==> src/rtl/pipeline_if_pkg.sv <==
// pipeline_if_pkg: shared definitions for the byte-serial instruction fetch
// stage. Holds bus widths, the NOP word, the IF/ID bit position inside the
// pipeline stall/flush vectors, the FSM state encoding and small helpers
// that map FSM states onto byte offsets.
package pipeline_if_pkg;

  localparam int unsigned XLEN    = 32;
  localparam int unsigned BYTE_W  = 8;
  localparam int unsigned PIPE_W  = 5;
  localparam int unsigned IFID_B  = 1;

  localparam logic [XLEN-1:0] NOP_WORD = 32'h0000_0000;

  // S_A0..S_A3 issue byte k; the low two bits of those encodings are k.
  typedef enum logic [2:0] {
    S_A0   = 3'd0,
    S_A1   = 3'd1,
    S_A2   = 3'd2,
    S_A3   = 3'd3,
    S_LAST = 3'd4,
    S_HOLD = 3'd5
  } if_state_e;

  function automatic logic is_issue(input if_state_e s);
    logic [2:0] v;
    v = s;
    return (v[2] == 1'b0);
  endfunction

  function automatic logic [1:0] byte_off(input if_state_e s);
    logic [2:0] v;
    v = s;
    return v[1:0];
  endfunction

  function automatic if_state_e next_issue(input if_state_e s);
    case (s)
      S_A0:    return S_A1;
      S_A1:    return S_A2;
      S_A2:    return S_A3;
      default: return S_LAST;
    endcase
  endfunction

endpackage

==> src/rtl/pipeline_if.sv <==
// pipeline_if: instruction fetch stage reading each 32-bit instruction as
// four little-endian byte reads over a shared byte memory port.
//
// Ports:
//   clk         clock, all state on rising edge
//   rst         asynchronous active-low reset
//   rdy         global ready; low freezes every register and the request
//   mem_busy_i  byte port owned by MEM this cycle, no request may issue
//   mem_re_o    byte read request
//   mem_addr_o  byte address of the request
//   mem_data_i  read byte, returned one cycle after an accepted request
//   br_e_i      redirect from EX (wins over stall and completion)
//   br_addr_i   redirect target, any alignment
//   stall_i     stall vector, bit 1 holds the IF/ID register
//   flush_i     flush vector, bit 1 bubbles the IF/ID register
//   inst_o      registered instruction to ID
//   pc_o        registered PC of inst_o
module pipeline_if
  import pipeline_if_pkg::*;
#(
  parameter logic [XLEN-1:0] RESET_PC = 32'h0000_0000
) (
  input  logic              clk,
  input  logic              rst,
  input  logic              rdy,
  input  logic              mem_busy_i,
  output logic              mem_re_o,
  output logic [XLEN-1:0]   mem_addr_o,
  input  logic [BYTE_W-1:0] mem_data_i,
  input  logic              br_e_i,
  input  logic [XLEN-1:0]   br_addr_i,
  input  logic [PIPE_W-1:0] stall_i,
  input  logic [PIPE_W-1:0] flush_i,
  output logic [XLEN-1:0]   inst_o,
  output logic [XLEN-1:0]   pc_o
);

  if_state_e       state_q, state_d;
  logic [XLEN-1:0] pc_q, pc_d;
  logic [XLEN-1:0] word_q, word_d;
  logic [XLEN-1:0] inst_q, inst_d;
  logic [XLEN-1:0] pco_q, pco_d;
  logic            infl_q, infl_d;
  logic [1:0]      idx_q, idx_d;
  logic [XLEN-1:0] done_word;
  logic            deliver;
  logic            ifid_hold;
  logic            ifid_flush;
  logic            unused_pipe_bits;

  assign ifid_hold        = stall_i[IFID_B];
  assign ifid_flush       = flush_i[IFID_B];
  assign unused_pipe_bits = ^{stall_i[4:2], stall_i[0], flush_i[4:2], flush_i[0]};

  // The request is combinational on mem_busy_i so a free port is used in the
  // same cycle; a redirect suppresses it because that byte would be dropped.
  always_comb begin
    mem_re_o   = rst & rdy & ~br_e_i & ~mem_busy_i & is_issue(state_q);
    mem_addr_o = '0;
    if (rst)
      mem_addr_o = pc_q + {{(XLEN-2){1'b0}}, byte_off(state_q)};
  end

  always_comb begin
    state_d   = state_q;
    pc_d      = pc_q;
    word_d    = word_q;
    inst_d    = inst_q;
    pco_d     = pco_q;
    infl_d    = infl_q;
    idx_d     = idx_q;
    deliver   = 1'b0;
    done_word = word_q;
    if (rdy) begin
      // The returning byte lands whatever the port is doing this cycle.
      if (infl_q) begin
        word_d[{idx_q, 3'b000} +: BYTE_W] = mem_data_i;
        infl_d                            = 1'b0;
      end
      // Byte 3 is only on mem_data_i now, so splice it in directly.
      if (state_q == S_LAST)
        done_word = {mem_data_i, word_q[23:0]};
      if (br_e_i) begin
        pc_d    = br_addr_i;
        state_d = S_A0;
        infl_d  = 1'b0;
      end else if (is_issue(state_q)) begin
        if (!mem_busy_i) begin
          infl_d  = 1'b1;
          idx_d   = byte_off(state_q);
          state_d = next_issue(state_q);
        end
      end else if (!ifid_hold) begin
        deliver = 1'b1;
        pc_d    = pc_q + 32'd4;
        state_d = S_A0;
      end else begin
        word_d  = done_word;
        state_d = S_HOLD;
      end
      if (!ifid_hold) begin
        inst_d = deliver ? done_word : NOP_WORD;
        pco_d  = pc_q;
      end
      if (ifid_flush)
        inst_d = NOP_WORD;
    end
  end

  always_ff @(posedge clk or negedge rst) begin
    if (!rst) begin
      state_q <= S_A0;
      pc_q    <= RESET_PC;
      word_q  <= '0;
      inst_q  <= NOP_WORD;
      pco_q   <= RESET_PC;
      infl_q  <= 1'b0;
      idx_q   <= 2'd0;
    end else begin
      state_q <= state_d;
      pc_q    <= pc_d;
      word_q  <= word_d;
      inst_q  <= inst_d;
      pco_q   <= pco_d;
      infl_q  <= infl_d;
      idx_q   <= idx_d;
    end
  end

  assign inst_o = inst_q;
  assign pc_o   = pco_q;

endmodule
==> config.mk <==
export PLATFORM = ihp-sg13g2
export DESIGN_NAME = pipeline_if
export DESIGN_NICKNAME = d
export VERILOG_FILES = /design/src/rtl/pipeline_if_pkg.sv /design/src/rtl/pipeline_if.sv
export SDC_FILE = /design/constraint.sdc
export NUM_CORES = 1
export LEC_CHECK = 0
export BUFFER_PORTS_ARGS = -buffer_cell sg13g2_buf_4
export CORE_AREA = 22 22 202 205
export CTS_BUF_LIST = sg13g2_buf_4 sg13g2_buf_8
export DETAILED_ROUTE_END_ITERATION = 16
export DIE_AREA = 0 0 224 227
export GPL_TIMING_DRIVEN = 0
export SKIP_LAST_GASP = 1
export SLEW_MARGIN = 20
export SYNTH_ARGS = -nofsm -noshare
export SYNTH_HDL_FRONTEND = slang
export SYNTH_SLANG_ARGS = --single-unit
==> constraint.sdc <==
create_clock -name clk -period 1.5 [get_ports clk]
set_input_delay 0.075 -clock clk [delete_from_list [all_inputs] [get_ports clk]]
set_output_delay 0.075 -clock clk [all_outputs]
set_load 0.01 [all_outputs]
==> results.cfg, run 1 <==
[critical_path]
crit_arrival_ps = 1850
critPathLaunchType = flop
path_max_fanout = 8
crit_required_ps = 1420
r2r-start = pc_q[4]
startpoint = pc_q[17]
cp_slowest_stage_delay_ps = 220
crit_type = reg2out
r2r.worst_path.cells = 13
r2r_setup_slack_ps = -90
r2r_end = pc_q[19]
cpMostUsedCell = buf_8
worst_path_max_delay_cell = nor4_2
end_kind = primary output
cp_cell_sequence = buf_1, and4_1, nand2_1, nor4_2, buf_8, buf_16, nand4_1, a21oi_2, buf_8

[synth]
synth_ff_type = dfrbpq_1
synthCells = 725
yosysSeqAreaShare_pct = 51.5
synth_commonest_cells = dfrbpq_1, mux2_1, o21ai_1
synth_nets = 780
ys_ff_latch = 134
yosysMostFrequentCell = dfrbpq_1
synthesis.area_sq_um = 12700
synth.distinct_cells = 33
synth_top_area_share_pct = 51.5
yosysTopAreaCell = dfrbpq_1
avgSynthCellArea_sq_um = 17.6
yosys-top-cells-area = dfrbpq_1, mux2_1, a22oi_1
yosys_warnings = 1

[floorplanning]
core_sq_um = 32600
die_area_sq_um = 50800
die_h_um = 227
n_tap_cell = 0
die_w_um = 224
start_util_pct = 39.1
rows = 48
io_pins = 152

[detailed_routing]
drcViolationCount = 0
vias = 6853
routed_via_density = 6.33
drt_iter0_drc = 424
first_pass_iters = 4
dr_wl_metal3_mm = 15.6
drtAntennaViolNets = 0
wirelength_mm = 36.0
wl_metal2_mm = 18.4
top_layer = Metal5
dr_wl_metal4_mm = 1.98
wl_per_cell_um = 33.2

[timing]
slew_headroom_pct = 87.6
drv_fanout = 1
fin_skew_ps = 5.66
finalSetupViolations = 30
max_freq_mhz = 520
tns_ps = -6620
fin_crit_ps = 1920
fin_ws_ps = -425
grt_setup_unrepaired = true
slew_viol_final = 0
hold_viol = 0
worstMarginPinSlew_ps = 311
timing.final.crit_share_pct = 128

[layout]
multi_input_area_sq_um = 5360
finish.utilization_pct = 55.6
final_cell_area_sq_um = 18100
seq_area_sq_um = 6580
drive_above_1_share_pct = 27.7
diodes = 0
area_delta_synth_final_pct = 42.0
fin_nets = 1134
fill_cells = 1754

[clock_network]
cts-buffers-inserted = 49
htreeDepth = 5
clk_pin_slew_ps = 30
cts_sinks = 134
clockRootBuffer = buf_8
cts_tree = built
cts_buffer_depth = 3
clock_latency_ps = 300

[placement]
placed_area_sq_um = 15300
place_congestion = 0.555
dp_hpwl_mm = 26.1
portBuffers = 142
dp_slack_ps = -685

[status]
violations = fanout limit, setup timing
status = complete, but fails checks

[power_and_ir_drop]
p_int_uw = 8950
power_frac_clock_pct = 32.2
power_density_nw_per_um2 = 619
p_switching_uw = 2260
ir_drop_mv = 8.46
p_sw_share_pct = 20.1
p_seq_share_pct = 52.0
p_leak_uw = 1.06
p_comb_share_pct = 15.8

[global_route]
first_global_vias = 6943
grt-ovfl-total = 0
grt_use_total_pct = 9.24
grt_pass1_wl_mm = 52.7
grt_start_max_net_pins = 17
antenna_found_initial = 0

[worst_hold_path]
hold_path_end = pc_q[14]
min_path_cells = 4
hold_class = in2reg
min_from = br_addr_i[14]

[run]
drv_cap = 0
==> cell families after synthesis <==
kind of cell / count (synthesis) / share of synthesized area [%]
simple gates: 224 / 16.3
compound gates: 149 / 11.7
flops: 134 / 51.5
buf+inv: 127 / 8.06
mux: 69 / 9.85
xor+xnor: 22 / 2.51
==> critical path: cells and delay by family (launching register included) <==
family                 cells  cell delay (ps)
flip-flops                 1              170
AO/OA/AOI/OAI              1              170
AND/OR/NAND/NOR            4              760
buffers and inverters      4              430
==> flip-flops by register name, indices dropped and copies added (netlist names) <==
name	flops
pc_q	32
idx_q	2
state_q	3
pc_o	32
word_q	32
inst_o	32
infl_q	1
==> cell type report <==
| type | count | area share (%) |
|---|---|---|
| multi-input cells | 464 | 29.6 |
| clock inverters | 6 | 0.180 |
| inverters | 53 | 1.59 |
| flip-flops and latches | 134 | 36.4 |
| plain buffers | 61 | 3.41 |
| clock buffers | 49 | 6.39 |
| repair buffers | 316 | 22.5 |
==> layout by cell type, fill, tap and decap left out, drive strengths merged, types with 5 or more instances in the layout <==
master,count
buf,391
dfrbpq,134
mux2,69
inv,59
o21ai,59
a22oi,50
nor2,48
nand2,47
dlygate4sd3,35
a21oi,28
nand3,24
nor3,18
xnor2,16
nor4,16
nand4,15
and4,9
or2,8
and2,8
nand2b,8
nand3b,7
xor2,6
a221oi,6
nor2b,6
a21o,6
and3,5
==> worst max-delay path by stage <==
stage | to | slack (ps) | depth (start not counted)
floorplan | mem_addr_o[29] | 200 | 8
global placement | mem_addr_o[29] | -210 | 5
detailed placement | mem_addr_o[29] | -690 | 12
CTS | mem_addr_o[29] | -360 | 12
global route | mem_addr_o[29] | -560 | 9
finish | mem_addr_o[29] | -420 | 9
==> per-stage QoR <==
stage / cells / hold WS (ps) / power, uW
6_report: 1083 / 27.2 / 11200
5_1_grt: 1083 / 5.79 / 11600
4_1_cts: 1057 / 2.67 / 11200
3_5_place_dp: 938 / 266 / 7410
3_3_place_gp: 867 / 259 / 7330
2_1_floorplan: 725 / 172 / 6640
==> metal layers <==
layer   global-route usage, %  up-vias
Metal5                      0        -
Metal4                  0.534        2
Metal3                   14.4      273
Metal2                   23.1     3227
Metal1                      -     3351
==> power by group through the flow <==
stage	Clock, uW	Combinational, uW	Sequential, uW
after floorplan	0	841	5800
final	3610	1770	5830
after CTS	3630	1730	5820
after global routing	3840	1910	5870
after global placement	0	1510	5820
after detailed placement	0	1580	5830
==> timing repair <==
item,in CTS,in global routing
endpoints found under the setup margin,60,76
resized for setup,89,42
pin swaps,30,34
hold endpoints to repair,58,1
gates cloned,0,0
hold buffers,34,1
setup buffers,41,33
No activity file was read; power rests on OpenSTA's default activity.
==> run 2, diff against run 1 <==
- SKIP_CTS_REPAIR_TIMING: not set -> 1
==> results.cfg, run 2 (synthesis gave the netlist of run 1 again) <==
[timing]
tns_ps = -7070
grt_setup_unrepaired = true
slew_headroom_pct = 87.7
hold_viol = 1
worstMarginPinSlew_ps = 309
fin_ws_ps = -385
timing.final.crit_share_pct = 126
drv_fanout = 1
fin_skew_ps = 6.04
max_freq_mhz = 531
slew_viol_final = 0
finalSetupViolations = 38
hold_ws_ps = -4.54
fin_crit_ps = 1880

[global_route]
grt_start_max_net_pins = 17
grt_use_total_pct = 8.84
antenna_found_initial = 0
grt_pass1_wl_mm = 50.1
grt-ovfl-total = 0
first_global_vias = 6623

[detailed_routing]
drt_iter0_drc = 456
wl_per_cell_um = 33.3
wirelength_mm = 35.9
dr_wl_metal3_mm = 15.6
wl_metal2_mm = 17.9
dr_wl_metal4_mm = 2.37
drtAntennaViolNets = 0
drcViolationCount = 0
routed_via_density = 6.34
vias = 6846
first_pass_iters = 5

[floorplanning]
n_tap_cell = 0
die_area_sq_um = 50800
die_w_um = 224
die_h_um = 227
rows = 48
io_pins = 152
core_sq_um = 32600
start_util_pct = 39.1

[clock_network]
clockRootBuffer = buf_8
clock_latency_ps = 300
cts_sinks = 134
clk_pin_slew_ps = 30
cts_buffer_depth = 3
htreeDepth = 5
cts_tree = built
cts-buffers-inserted = 49

[power_and_ir_drop]
p_leak_uw = 1.06
ir_drop_mv = 8.57
power_density_nw_per_um2 = 618

[critical_path]
r2r-start = pc_q[3]
crit_arrival_ps = 1810
path_max_fanout = 8
critPathLaunchType = flop
crit_required_ps = 1420
crit_type = reg2out
startpoint = pc_q[3]
end_kind = primary output

[placement]
place_congestion = 0.555
dp_hpwl_mm = 26.1
portBuffers = 142
dp_slack_ps = -685

[layout]
final_cell_mix = buf_4, buf_1, dfrbpq_1, buf_8, mux2_1
area_delta_synth_final_pct = 42.9
diodes = 0
fill_cells = 1741
final_common_cell = buf_4
drive_above_1_share_pct = 28.0
fin_nets = 1130

[worst_hold_path]
hold_class = in2reg
min_from = br_addr_i[5]

[run]
drv_cap = 0

[status]
status = complete, but fails checks
violations = hold timing, fanout limit, setup timing
## run 2: cell type report
| cell class | count | area, sq um | area share (%) |
|---|---|---|---|
| sequential | 134 | 6580 | 36.1 |
| multi-input combinational | 464 | 5350 | 29.4 |
| timing repair buffer | 309 | 4100 | 22.5 |
| clock buffer | 49 | 1160 | 6.35 |
| buffer | 64 | 709 | 3.90 |
| inverter | 53 | 288 | 1.58 |
| clock inverter | 6 | 32.7 | 0.179 |
## run 2: final timing paths
path	endpoint	slack, ps	cells past startpoint
worst min-delay path	pc_q[5]	-5	3
min in group asynchronous	pc_q[21]	130	2
worst min register to register	pc_o[22]	280	2
max in group asynchronous	inst_o[18]	580	5
worst max-delay path	mem_addr_o[29]	-380	12
worst max register to register	pc_q[26]	-140	12
## run 2: worst max-delay path: stages, from the launching register on
cell and delay (ps):
dfrbpq_2 200, buf_8 80, nand4_1 100, buf_4 110, or2_1 120, buf_8 90, buf_16 70, nor4_2 160
buf_8 120, buf_16 70, nand4_1 140, a21oi_2 140, buf_8 110
## run 2: metrics by stage
stage / power (uW) / std cells / instance area [sq um] / hold slack (ps) / util, %
after floorplan: 6640 / 725 / 12700 / 172 / -
after global placement: 7330 / 867 / 14800 / 259 / 45.5
after detailed placement: 7410 / 938 / 15300 / 266 / 47.0
after CTS: 11000 / 993 / 16500 / -64.3 / 50.7
after global routing: 11700 / 1079 / 18200 / 5.48 / 55.9
final: 11300 / 1079 / 18200 / -4.54 / 55.9
## run 2: where the power goes
part           internal, uW  total (uW)  switching [uW]
clock                  2400        3620            1220
sequential             5590        5830             239
combinational          1010        1820             809
total                  8990       11300            2270
## run 2: routing by layer
metal	track usage [%]	up-vias	part of all wire (%)
Metal1	-	3342	-
Metal4	0.324	4	6.6
Metal5	0	-	0.13
Metal3	14.0	271	43
Metal2	22.0	3229	50
